File: src/rtl/ctrl_mc_if.sv
// RAM request/ready bus between the control FSM and the memory.
// The controller drives the strobes; the memory answers with ready.
interface ctrl_mc_if;
  logic ram_cs;
  logic ram_we;
  logic ram_oe;
  logic ram_ready;

  modport master (
    output ram_cs, ram_we, ram_oe,
    input  ram_ready
  );

  modport slave (
    input  ram_cs, ram_we, ram_oe,
    output ram_ready
  );
endinterface

File: src/rtl/ctrl_mc.sv
// Multi-cycle RV32 control FSM: fetch/decode/execute/mem/write-back
// sequencing with RAM timeout, trap handling and a retire counter.
module ctrl_mc #(
  parameter int ALU_OP_W      = 8,
  parameter int MEM_TIMEOUT   = 15,
  parameter int ENABLE_MULDIV = 1,
  parameter int CNT_W         = 32
) (
  input  logic                clk,
  input  logic                rst,
  input  logic                run,
  input  logic [31:0]         instr,
  input  logic                alu_zero,
  ctrl_mc_if.master           ram,
  output logic                pc_en,
  output logic [1:0]          pc_in_dir,
  output logic                pc_sign,
  output logic                ir_en,
  output logic                reg_en,
  output logic                reg_we,
  output logic [1:0]          reg_in_dir,
  output logic                alu_en,
  output logic [ALU_OP_W-1:0] alu_op,
  output logic [1:0]          op2_dir,
  output logic                fault,
  output logic [1:0]          fault_cause,
  output logic [CNT_W-1:0]    instret
);

  typedef enum logic [3:0] {
    S_IDLE, S_FETCH, S_LDIR, S_DECODE, S_EX, S_WB,
    S_EX_MEM, S_MEM, S_WB_MEM, S_BR, S_TRAP
  } state_t;

  typedef enum logic [2:0] {
    C_R, C_ADDI, C_LUI, C_LW, C_SW, C_BEQ, C_BNE
  } cls_t;

  localparam logic [ALU_OP_W-1:0] OP_ADD  = ALU_OP_W'(0);
  localparam logic [ALU_OP_W-1:0] OP_ADDI = ALU_OP_W'(1);
  localparam logic [ALU_OP_W-1:0] OP_SUB  = ALU_OP_W'(2);
  localparam logic [ALU_OP_W-1:0] OP_MUL  = ALU_OP_W'(3);
  localparam logic [ALU_OP_W-1:0] OP_DIV  = ALU_OP_W'(4);
  localparam logic [ALU_OP_W-1:0] OP_SLL  = ALU_OP_W'(5);
  localparam logic [ALU_OP_W-1:0] OP_SRL  = ALU_OP_W'(6);
  localparam logic [ALU_OP_W-1:0] OP_AND  = ALU_OP_W'(7);
  localparam logic [ALU_OP_W-1:0] OP_OR   = ALU_OP_W'(8);
  localparam logic [ALU_OP_W-1:0] OP_XOR  = ALU_OP_W'(10);
  localparam logic [ALU_OP_W-1:0] OP_LUI  = ALU_OP_W'(11);
  localparam logic [7:0] TO_LAST = 8'(MEM_TIMEOUT - 1);
  localparam logic MULDIV = (ENABLE_MULDIV != 0);

  state_t state, nxt;
  cls_t cls, dec_cls;
  logic [ALU_OP_W-1:0] op, dec_op;
  logic dec_ok;
  logic [7:0] cnt;
  logic [1:0] cause, tcause;
  logic retire, timeout, taken;

  wire [6:0] opc = instr[6:0];
  wire [2:0] f3  = instr[14:12];
  wire [6:0] f7  = instr[31:25];

  always_comb begin
    dec_ok  = 1'b0;
    dec_cls = C_R;
    dec_op  = OP_ADD;
    case (opc)
      7'b0110011: begin
        dec_ok = 1'b1;
        case ({f7, f3})
          {7'h00, 3'b000}: dec_op = OP_ADD;
          {7'h20, 3'b000}: dec_op = OP_SUB;
          {7'h00, 3'b001}: dec_op = OP_SLL;
          {7'h00, 3'b101}: dec_op = OP_SRL;
          {7'h00, 3'b111}: dec_op = OP_AND;
          {7'h00, 3'b110}: dec_op = OP_OR;
          {7'h00, 3'b100}: dec_op = OP_XOR;
          {7'h01, 3'b000}: begin dec_op = OP_MUL; dec_ok = MULDIV; end
          {7'h01, 3'b100}: begin dec_op = OP_DIV; dec_ok = MULDIV; end
          default:         dec_ok = 1'b0;
        endcase
      end
      7'b0010011: begin
        dec_cls = C_ADDI; dec_op = OP_ADDI; dec_ok = (f3 == 3'b000);
      end
      7'b0110111: begin
        dec_cls = C_LUI; dec_op = OP_LUI; dec_ok = 1'b1;
      end
      7'b0000011: begin dec_cls = C_LW; dec_ok = (f3 == 3'b010); end
      7'b0100011: begin dec_cls = C_SW; dec_ok = (f3 == 3'b010); end
      7'b1100011: begin
        dec_cls = f3[0] ? C_BNE : C_BEQ;
        dec_ok  = (f3[2:1] == 2'b00);
      end
      default: dec_ok = 1'b0;
    endcase
  end

  always_ff @(posedge clk) begin
    if (rst) begin
      state   <= S_IDLE;
      cnt     <= '0;
      cause   <= '0;
      instret <= '0;
      cls     <= C_R;
      op      <= OP_ADD;
    end else begin
      state <= nxt;
      // counter restarts whenever a new state is entered
      cnt <= (state == nxt) ? cnt + 8'd1 : 8'd0;
      if (state == S_DECODE) begin
        cls <= dec_cls;
        op  <= dec_op;
      end
      if (nxt == S_TRAP && state != S_TRAP) cause <= tcause;
      if (retire) instret <= instret + 1'b1;
    end
  end

  assign timeout = !ram.ram_ready && (cnt == TO_LAST);
  assign taken   = (cls == C_BEQ) ? alu_zero : !alu_zero;
  assign pc_sign = 1'b0;

  always_comb begin
    nxt         = state;
    tcause      = 2'b00;
    retire      = 1'b0;
    ram.ram_cs  = 1'b0;
    ram.ram_we  = 1'b0;
    ram.ram_oe  = 1'b0;
    pc_en       = 1'b0;
    pc_in_dir   = 2'b00;
    ir_en       = 1'b0;
    reg_en      = 1'b0;
    reg_we      = 1'b0;
    reg_in_dir  = 2'b00;
    alu_en      = 1'b0;
    alu_op      = '0;
    op2_dir     = 2'b00;
    fault       = 1'b0;
    fault_cause = 2'b00;
    case (state)
      S_IDLE: if (run) nxt = S_FETCH;
      S_FETCH: begin
        ram.ram_cs = 1'b1;
        ram.ram_oe = 1'b1;
        if (ram.ram_ready) nxt = S_LDIR;
        else if (timeout) begin nxt = S_TRAP; tcause = 2'b10; end
      end
      S_LDIR: begin
        ir_en = 1'b1;
        pc_en = 1'b1;
        nxt   = S_DECODE;
      end
      S_DECODE: begin
        if (!dec_ok) begin
          nxt = S_TRAP; tcause = 2'b01;
        end else begin
          case (dec_cls)
            C_LW, C_SW:   nxt = S_EX_MEM;
            C_BEQ, C_BNE: nxt = S_BR;
            default:      nxt = S_EX;
          endcase
        end
      end
      S_EX: begin
        alu_en  = 1'b1;
        alu_op  = op;
        op2_dir = (cls == C_ADDI) ? 2'b10 :
                  (cls == C_LUI)  ? 2'b01 : 2'b00;
        nxt     = S_WB;
      end
      S_WB: begin
        reg_en = 1'b1; reg_we = 1'b1; reg_in_dir = 2'b10;
        retire = 1'b1;
        nxt    = run ? S_FETCH : S_IDLE;
      end
      S_EX_MEM: begin
        alu_en  = 1'b1;
        alu_op  = OP_ADD;
        op2_dir = (cls == C_SW) ? 2'b11 : 2'b10;
        nxt     = S_MEM;
      end
      S_MEM: begin
        ram.ram_cs = 1'b1;
        ram.ram_we = (cls == C_SW);
        ram.ram_oe = (cls != C_SW);
        if (ram.ram_ready) begin
          if (cls == C_SW) begin
            retire = 1'b1;
            nxt    = run ? S_FETCH : S_IDLE;
          end else nxt = S_WB_MEM;
        end else if (timeout) begin
          nxt = S_TRAP; tcause = 2'b10;
        end
      end
      S_WB_MEM: begin
        reg_en = 1'b1; reg_we = 1'b1; reg_in_dir = 2'b01;
        retire = 1'b1;
        nxt    = run ? S_FETCH : S_IDLE;
      end
      S_BR: begin
        alu_en    = 1'b1;
        alu_op    = OP_SUB;
        pc_en     = taken;
        pc_in_dir = taken ? 2'b01 : 2'b00;
        retire    = 1'b1;
        nxt       = run ? S_FETCH : S_IDLE;
      end
      S_TRAP: begin
        fault       = 1'b1;
        fault_cause = cause;
      end
      default: nxt = S_IDLE;
    endcase
  end

endmodule

File: src/flat_wrapper.sv
// flat-port wrapper written by rule: the top's interface ports become plain ports
module ctrl_mc_flat 
#(
  parameter int ALU_OP_W      = 8,
  parameter int MEM_TIMEOUT   = 15,
  parameter int ENABLE_MULDIV = 1,
  parameter int CNT_W         = 32
)
  (clk, rst, run, instr, alu_zero, pc_en, pc_in_dir, pc_sign, ir_en, reg_en, reg_we, reg_in_dir, alu_en, alu_op, op2_dir, fault, fault_cause, instret, ram_ram_cs, ram_ram_we, ram_ram_oe, ram_ram_ready);
  ctrl_mc_if ram_i ();
  input  logic clk;
  input  logic rst;
  input  logic run;
  input  logic [31:0] instr;
  input  logic alu_zero;
  output logic pc_en;
  output logic [1:0] pc_in_dir;
  output logic pc_sign;
  output logic ir_en;
  output logic reg_en;
  output logic reg_we;
  output logic [1:0] reg_in_dir;
  output logic alu_en;
  output logic [ALU_OP_W-1:0] alu_op;
  output logic [1:0] op2_dir;
  output logic fault;
  output logic [1:0] fault_cause;
  output logic [CNT_W-1:0] instret;
  output wire logic [$bits(ram_i.ram_cs)-1:0] ram_ram_cs;
  output wire logic [$bits(ram_i.ram_we)-1:0] ram_ram_we;
  output wire logic [$bits(ram_i.ram_oe)-1:0] ram_ram_oe;
  input wire logic [$bits(ram_i.ram_ready)-1:0] ram_ram_ready;
  assign ram_ram_cs = ram_i.ram_cs;
  assign ram_ram_we = ram_i.ram_we;
  assign ram_ram_oe = ram_i.ram_oe;
  assign ram_i.ram_ready = ram_ram_ready;
  ctrl_mc #(.ALU_OP_W(ALU_OP_W), .MEM_TIMEOUT(MEM_TIMEOUT), .ENABLE_MULDIV(ENABLE_MULDIV), .CNT_W(CNT_W)) u_core (.clk(clk), .rst(rst), .run(run), .instr(instr), .alu_zero(alu_zero), .ram(ram_i), .pc_en(pc_en), .pc_in_dir(pc_in_dir), .pc_sign(pc_sign), .ir_en(ir_en), .reg_en(reg_en), .reg_we(reg_we), .reg_in_dir(reg_in_dir), .alu_en(alu_en), .alu_op(alu_op), .op2_dir(op2_dir), .fault(fault), .fault_cause(fault_cause), .instret(instret));
endmodule
File: config.mk
export PLATFORM = ihp-sg13g2
export DESIGN_NAME = ctrl_mc_flat
export DESIGN_NICKNAME = d
export VERILOG_FILES = /design/src/rtl/ctrl_mc_if.sv /design/src/rtl/ctrl_mc.sv /design/src/flat_wrapper.sv
export SDC_FILE = /design/constraint.sdc
export NUM_CORES = 1
export LEC_CHECK = 0
export ABC_AREA = 1
export CORE_MARGIN = 17
export CORE_UTILIZATION = 50
export CTS_BUF_LIST = sg13g2_buf_8
export DETAILED_ROUTE_END_ITERATION = 10
export DONT_BUFFER_PORTS = 1
export PLACE_DENSITY = 0.77
export SETUP_SLACK_MARGIN = 0.02
export SLEW_MARGIN = 10
export SYNTH_ARGS = -nofsm -noshare
export SYNTH_HDL_FRONTEND = slang
export SYNTH_SLANG_ARGS = --single-unit
File: constraint.sdc
create_clock -name clk -period 1.79 [get_ports clk]
set_input_delay 0.0895 -clock clk [delete_from_list [all_inputs] [get_ports clk]]
set_output_delay 0.0895 -clock clk [all_outputs]
set_load 0.1 [all_outputs]
==> results of run 1 <==
==> critical path: stages, from the launching register on <==
cell	delay, ps
dfrbpq_2	210
inv_4	60
nand2_2	70
nor3_2	140
nand3_1	120
nand2_2	70
nand4_1	150
nor2_2	110
nand3_1	180
nor3_2	160
buf_8	110
inv_2	30
nor2_2	60
nor2_1	50
nor2_1	70
==> synthesized netlist by cell type (all sizes together) <==
library cell,instances
and3,1
nor2b,10
nand2b,6
xor2,1
nor2,74
nand3b,4
nand3,31
nor4,5
and2,4
or2,1
tielo,1
xnor2,6
tiehi,1
inv,78
nand4,11
dfrbpq,53
nor3,48
nand2,73
buf,14
a22oi,2
a21oi,22
o21ai,12
a221oi,5
==> cells by family after synthesis <==
kind of cell | Yosys count | share of synthesized area
AND/OR/NAND/NOR | 268 | 0.379
XOR/XNOR | 7 | 0.0172
buffers and inverters | 92 | 0.0950
other | 2 | 0.00245
flip-flops | 53 | 0.438
AO/OA/AOI/OAI | 41 | 0.0680
==> per-layer routing <==
metal | global-route usage | wire (um)
Metal2 | 0.216 | 6770
Metal3 | 0.122 | 5050
Metal4 | 0 | 807
Metal5 | 0 | 25
==> sequential cells by signal (all words and copies together), names as in the netlist <==
register and count:
u_core.instret 32, u_core.cnt 8, u_core.op 4, u_core.state 4
u_core.cls 3, u_core.cause 2
==> report_power, final <==
group	total [W]	internal, W	switching (W)
sequential	0.00165	0.00163	0.0000159
combinational	0.000248	0.0000598	0.000188
clock	0.000689	0.000383	0.000306
==> cell type report <==
| type | count | area share |
|---|---|---|
| Multi-Input combinational cell | 316 | 0.387 |
| Clock buffer | 9 | 0.0293 |
| Timing Repair Buffer | 85 | 0.0967 |
| Clock inverter | 7 | 0.00526 |
| Sequential cell | 53 | 0.361 |
| Inverter | 78 | 0.0617 |
| Tie cell | 59 | 0.0591 |
==> per-stage QoR <==
stage	setup WS, ps	instance area [um2]	cells	TNS (ps)	util
2_1_floorplan	-63.7	6360	520	-235	-
3_3_place_gp	112	6690	561	0	0.582
3_5_place_dp	1.08	6690	561	0	0.582
4_1_cts	21.4	6980	579	0	0.608
5_1_grt	-55.2	7240	607	-436	0.631
6_report	72.4	7240	607	0	0.631
==> worst paths after layout <==
| check | startpoint | endpoint | slack, ps | cells after the start |
|---|---|---|---|---|
| max | u_core.state[3] | u_core.instret[20] | 70 | 14 |
| min | instr[12] | u_core.cls[1] | 80 | 2 |
| max reg2reg | u_core.state[3] | u_core.instret[20] | 70 | 14 |
| min reg2reg | u_core.cause[1] | u_core.cause[1] | 300 | 2 |
==> timing repair <==
action	CTS	global route
hold buffers	1	0
endpoints found under the setup margin	1	21
pin swaps	1	4
setup buffers	1	23
resized for setup	0	10
hold endpoints to repair	31	0
==> impl_metrics.json, run 1 <==
{
  "fmax_mhz": 582,
  "wl_per_cell_um": 20.8,
  "htreeDepth": 3,
  "synth-seq-cells": 53,
  "path_clk_slew_ps": 30,
  "yosysTopAreaCellShare": 0.438,
  "syn_to_final_growth_pct": 22.2,
  "fill_cells": 613,
  "dieArea_um2": 20400,
  "cts.sinks": 53,
  "ys_types": 29,
  "clock_latency_ps": 180,
  "die_h_um": 143,
  "ios": 95,
  "yosysTopAreaCell": "dfrbpq_1",
  "vias_per_cell": 5.49,
  "numCtsBuffers": 9,
  "hp-class": "in -> reg",
  "yosysSeqAreaShare": 0.438,
  "cts_tree": "done",
  "fin_skew_ps": 5.44,
  "grt_pass1_vias": 3165,
  "seq_area_um2": 2610,
  "clk_path_buf_depth": 2,
  "yosysWarningCount": 1,
  "port_buffers": 0,
  "avgSynthCellArea_um2": 12.8,
  "fin_hold_ws_ps": 76.7,
  "tap-cell-count": 0,
  "required_ps": 1840,
  "finalPower_w": 0.00259,
  "drive_gt1_frac": 0.0857,
  "mostFrequentLayoutCells": "inv_1, buf_1, nand2_1",
  "gp_congestion": 0.556,
  "start_kind": "register",
  "grt_max_degree": 32,
  "num_rows": 28,
  "layout_commonest_cell": "inv_1",
  "crit_fanout": 7,
  "synthTopCellsByArea": "dfrbpq_1, nand2_1, nor2_1, nor3_1, inv_1",
  "grt_pass1_wl_mm": 19.1,
  "wl_mm": 12.7,
  "fin_crit_sh": 0.960,
  "drv_fanout": 0,
  "period_minus_slack_ps": 1720,
  "power.density_nw_per_um2": 357,
  "antenna_found_initial": 0,
  "grt-ovfl-total": 0,
  "drc": 0,
  "synth_cells": 463,
  "initial_core_util": 0.516,
  "cp-end-kind": "register",
  "tightest_slew_ps": 586,
  "worstSetupPathType": "reg -> reg",
  "peakVddDrop_mv": 14.3,
  "maxCapViolations": 0,
  "dieWidth_um": 143,
  "root_buffer": "buf_8",
  "dr.pass1.iters": 7,
  "hold_viol": 0,
  "drv_slew": 0,
  "status": "complete, no violations",
  "postRouteAntennaNets": 0,
  "finalSetupViolations": 0,
  "drt-initial-drc-count": 305,
  "dpl.hpwl_mm": 9.63,
  "total_leakage_power_nw": 295,
  "diodes": 0,
  "slew_headroom": 0.766,
  "syn-cell-area_um2": 5920,
  "multi_input_area_um2": 2800,
  "fp.coreArea_um2": 11500,
  "grtUsageTotal": 0.0816,
  "vias": 3334,
  "final_net_count": 639,
  "arrival_ps": 1770
}
No activity file was read; power rests on OpenSTA's default activity.
==> inputs of run 2 (changes only) <==
CORE_UTILIZATION = 44   (was 50)
PLACE_DENSITY = 0.7   (was 0.77)
==> run 2 against run 1 <==
Net effect:
- critical endpoint unchanged
- critical path depth grew 1
- clock-buffer cell count unchanged
- flip-flop and latch count unchanged
- wire length fell by 2.8%
- sequential power is essentially flat
- highest routed layer is now Metal4
- total power fell by 0.75%
==> impl_metrics.json, run 2 (synthesis gave the netlist of run 1 again) <==
{
  "clk_path_buf_depth": 2,
  "power.net_switching_w": 0.000490,
  "arrival_ps": 1780,
  "dieWidth_um": 150,
  "peakVddDrop_mv": 10.0,
  "postRouteAntennaNets": 0,
  "final_net_count": 648,
  "required_ps": 1840,
  "clock_latency_ps": 170,
  "grt_pass1_wl_mm": 18.7,
  "start_kind": "register",
  "gp_congestion": 0.520,
  "crit_chain": "inv_4 > nand2_2 > nor3_2 > nand3_1 > nand2_2 > nand4_1 > nor2_2 > nand3_1 > buf_1 > nor3_2 > buf_8 > inv_4 > nor2_2 > nor2_2 > nor2_2",
  "path_clk_slew_ps": 30,
  "total_leakage_power_nw": 384,
  "drv_fanout": 0,
  "grt_pass1_vias": 3068,
  "tightest_slew_ps": 591,
  "grtUsageTotal": 0.0726,
  "regMostFlops": "u_core.instret",
  "fin_util": 0.558,
  "num_rows": 30,
  "largestRegisters": "u_core.instret (32), u_core.cnt (8)",
  "fin_skew_ps": 4.19,
  "syn_to_final_growth_pct": 23.5,
  "crit_fanout": 7,
  "initial_core_util": 0.451,
  "drt-initial-drc-count": 195,
  "hold_viol": 0,
  "cts_tree": "done",
  "fmax_mhz": 577,
  "rsz0062_at_grt": "yes",
  "wl_mm": 12.3,
  "cp_common_cell": "nor2_2",
  "finalSetupViolations": 0,
  "fin_crit_sh": 0.968,
  "internal_power_w": 0.00208,
  "critical_path.max_stage_delay_ps": 200,
  "worstSetupPathType": "reg -> reg",
  "critPathTopFamily": "simple AND/OR/NAND/NOR gates",
  "fp.coreArea_um2": 13100,
  "p_seq_frac": 0.643,
  "wl_per_cell_um": 20.0,
  "period_minus_slack_ps": 1730,
  "slew_headroom": 0.764,
  "finalPower_w": 0.00257,
  "largest_reg_flops": 32,
  "crit_buf_inv": 4,
  "grt_use_metal3": 0.106,
  "hp-class": "in -> reg",
  "root_buffer": "buf_8",
  "fill_cells": 777,
  "grt-ovfl-total": 0,
  "status": "complete, no violations",
  "dieArea_um2": 22500,
  "dr.pass1.iters": 4,
  "drive_gt1_frac": 0.0925,
  "power.density_nw_per_um2": 351,
  "diodes": 0,
  "port_buffers": 0,
  "maxCapViolations": 0,
  "pre_cts_ws_ps": 9.28,
  "numCtsBuffers": 9,
  "ios": 95,
  "vias": 3306,
  "cpMaxStageDelayCell": "dfrbpq_2",
  "grt-busiest-layer": "Metal2",
  "vias_per_cell": 5.37,
  "cts.sinks": 53,
  "p_comb_frac": 0.096,
  "dpl.hpwl_mm": 9.55,
  "stdcell_count": 616,
  "die_h_um": 150,
  "fin_hold_ws_ps": 69.0,
  "use_metal2": 0.193,
  "tap-cell-count": 0,
  "drc": 0,
  "drv_slew": 0,
  "place_inst": 561,
  "metal4_usage": 0.00225,
  "grt_max_degree": 32,
  "cp-end-kind": "register",
  "htreeDepth": 3,
  "mostFrequentLayoutCells": "inv_1, buf_1, nand2_1",
  "netSwitchingFraction": 0.191,
  "power_frac_clock": 0.261,
  "antenna_found_initial": 0,
  "setup_ws_ps": 57.6
}
==> run 2: worst min-delay path, stage by stage <==
cell     delay, ps
nor4_1          40
nand3_1         40
o21ai_1         40
==> run 2: per-stage QoR <==
step | cell area, um2 | TNS, ps
final | 7320 | 0
after global placement | 6680 | 0
after CTS | 6970 | 0
after global routing | 7320 | -370
after floorplan | 6360 | -235
after detailed placement | 6680 | 0
==> run 2: final timing paths <==
| check | from | to | slack (ps) | depth (start not counted) |
|---|---|---|---|---|
| max | u_core.state[3] | u_core.instret[20] | 60 | 15 |
| min | instr[4] | u_core.cls[2] | 70 | 3 |
| max reg2reg | u_core.state[3] | u_core.instret[20] | 60 | 15 |
| min reg2reg | u_core.cnt[0] | u_core.cnt[0] | 300 | 1 |
==> run 2: layout make-up <==
cell class | count | area, um2 | share of cell area
Clock buffer | 9 | 212 | 0.0290
Clock inverter | 7 | 38.1 | 0.00521
Inverter | 78 | 448 | 0.0613
Multi-Input combinational cell | 316 | 2820 | 0.386
Sequential cell | 53 | 2610 | 0.357
Tie cell | 59 | 428 | 0.0585
Timing Repair Buffer | 94 | 755 | 0.103
==> run 2: metal layers <==
layer | vias to the layer above | part of all wire | wire length (um)
Metal5 | - | 0 | 0
Metal4 | 0 | 0.062 | 762
Metal3 | 119 | 0.39 | 4770
Metal2 | 1413 | 0.55 | 6760
Metal1 | 1774 | - | -
==> run 2: power groups by stage <==
stage	clock [W]	combinational, W	sequential [W]
4_1_cts	0.000689	0.000234	0.00165
2_1_floorplan	0	0.000198	0.00166
5_1_grt	0.000742	0.000269	0.00165
3_3_place_gp	0	0.000223	0.00166
6_report	0.000670	0.000248	0.00165
3_5_place_dp	0	0.000226	0.00166
==> run 2: what timing repair did <==
action	CTS	global route
pin swaps	1	8
gates cloned	0	0
hold buffers	1	0
gates resized for setup	0	19
endpoints found under the setup margin	1	22
hold endpoints to repair	31	0
setup buffers	1	33
==> inputs of run 3 (changes only) <==
CAP_MARGIN = 0   (was not set)
PLACE_DENSITY = not set   (was 0.7)
==> run 3 against run 2 <==
Net effect:
- maximum frequency up 6.3%
- sequential power about the same
- wire length down 4.0%
- combinational power about the same
- global-route usage about the same
- critical path depth down 3
==> impl_metrics.json, run 3 (synthesis gave the netlist of run 1 again) <==
{
  "dpl.hpwl_mm": 9.37,
  "vias_per_cell": 5.26,
  "fin_skew_ps": 2.77,
  "diodes": 0,
  "fin_hold_ws_ps": 85.1,
  "num_rows": 30,
  "route.metal3.wl_mm": 5.14,
  "drv_fanout": 0,
  "grt_pass1_wl_mm": 18.6,
  "dieWidth_um": 150,
  "wl_mm": 11.8,
  "clock_latency_ps": 180,
  "largestRegisters": "u_core.instret (32), u_core.cnt (8)",
  "power.density_nw_per_um2": 361,
  "critical_path.max_stage_delay_ps": 270,
  "cpMaxStageDelayCell": "dfrbpq_1",
  "period_minus_slack_ps": 1630,
  "drive_gt1_frac": 0.0776,
  "layout_commonest_cell": "inv_1",
  "final.setup.tns_ps": 0,
  "cp-end-kind": "register",
  "tap-cell-count": 0,
  "required_ps": 1830,
  "fmax_mhz": 613,
  "grtUsageTotal": 0.0723,
  "drt-metal2-wl_mm": 6.43,
  "status": "complete, no violations",
  "mostFrequentLayoutCells": "inv_1, nand2_1, nor2_1",
  "htreeDepth": 3,
  "antenna_found_initial": 0,
  "drt-initial-drc-count": 200,
  "slew_headroom": 0.767,
  "crit_chain": "nor2_2 > nand3_1 > nand2_2 > nor2_2 > nand2_2 > buf_2 > a22oi_1 > nand2b_1 > xnor2_1 > nand3_1 > buf_2 > nor3_1",
  "port_buffers": 0,
  "dr.max_layer_used": "Metal4",
  "grt-ovfl-total": 0,
  "syn_to_final_growth_pct": 20.0,
  "arrival_ps": 1670,
  "peakVddDrop_mv": 4.24,
  "vias": 3121,
  "tightest_slew_ps": 583,
  "total_leakage_power_nw": 389,
  "drc": 0,
  "path_clk_slew_ps": 30,
  "postRouteAntennaNets": 0,
  "maxCapViolations": 0,
  "crit_buf_inv": 2,
  "grt_max_degree": 32,
  "cts.sinks": 53,
  "initial_core_util": 0.451,
  "wl_per_cell_um": 19.9,
  "ios": 95,
  "fin_crit_sh": 0.911,
  "cts_tree": "done",
  "dr.pass1.iters": 4,
  "hold_viol": 0,
  "critPathTopFamily": "simple AND/OR/NAND/NOR gates",
  "gp_congestion": 0.548,
  "worstSetupPathType": "reg -> reg",
  "drv_slew": 0,
  "largest_reg_flops": 32,
  "final_net_count": 626,
  "grt_pass1_vias": 3164,
  "wl_metal4_um": 242,
  "fp.coreArea_um2": 13100,
  "start_kind": "register",
  "die_h_um": 150,
  "crit_fanout": 8,
  "clk_path_buf_depth": 2,
  "root_buffer": "buf_8",
  "numCtsBuffers": 9,
  "dieArea_um2": 22500,
  "finalSetupViolations": 0,
  "regMostFlops": "u_core.instret",
  "hp-class": "in -> reg"
}
-- run 3: report_power, final --
group          switching [W]  internal [W]  total (W)
clock               0.000289      0.000380   0.000669
sequential         0.0000158       0.00163    0.00165
combinational       0.000189     0.0000602   0.000249
-- run 3: worst paths after layout --
check	depth (start not counted)	startpoint	slack, ps	endpoint
worst min-delay path	2	instr[12]	90	u_core.cls[1]
worst max register to register	12	u_core.state[3]	160	u_core.cnt[4]
worst min register to register	1	u_core.cnt[0]	300	u_core.cnt[0]
worst max-delay path	12	u_core.state[3]	160	u_core.cnt[4]
-- run 3: layout make-up --
type | count | area, um2
Inverter | 78 | 445
Sequential cell | 53 | 2610
Tie cell | 59 | 428
Timing Repair Buffer | 72 | 593
Fill cell | 818 | 6010
Clock inverter | 6 | 32.7
Multi-Input combinational cell | 316 | 2790
Clock buffer | 9 | 212
-- run 3: through the flow --
stage / std cells / instance area (um2) / setup slack [ps] / util / total power, W
after floorplan: 520 / 6360 / -63.7 / - / 0.00186
after global placement: 563 / 6700 / 89.6 / 0.511 / 0.00189
after detailed placement: 563 / 6700 / -7.52 / 0.511 / 0.00189
after CTS: 580 / 6980 / 39.6 / 0.532 / 0.00258
after global routing: 593 / 7110 / -2.13 / 0.542 / 0.00266
final: 593 / 7110 / 160 / 0.542 / 0.00257
-- run 3: routing by layer --
layer   vias up  track usage
Metal1     1729            -
Metal2     1337        0.184
Metal3       55        0.113
Metal4        0            0
Metal5        -            0
-- run 3: timing repair --
item | in CTS | in global routing
setup endpoints to repair | 1 | 18
setup buffers | 1 | 7
pin swaps | 1 | 1
resized for setup | 0 | 7
hold endpoints to repair | 31 | 0
hold buffers | 1 | 0
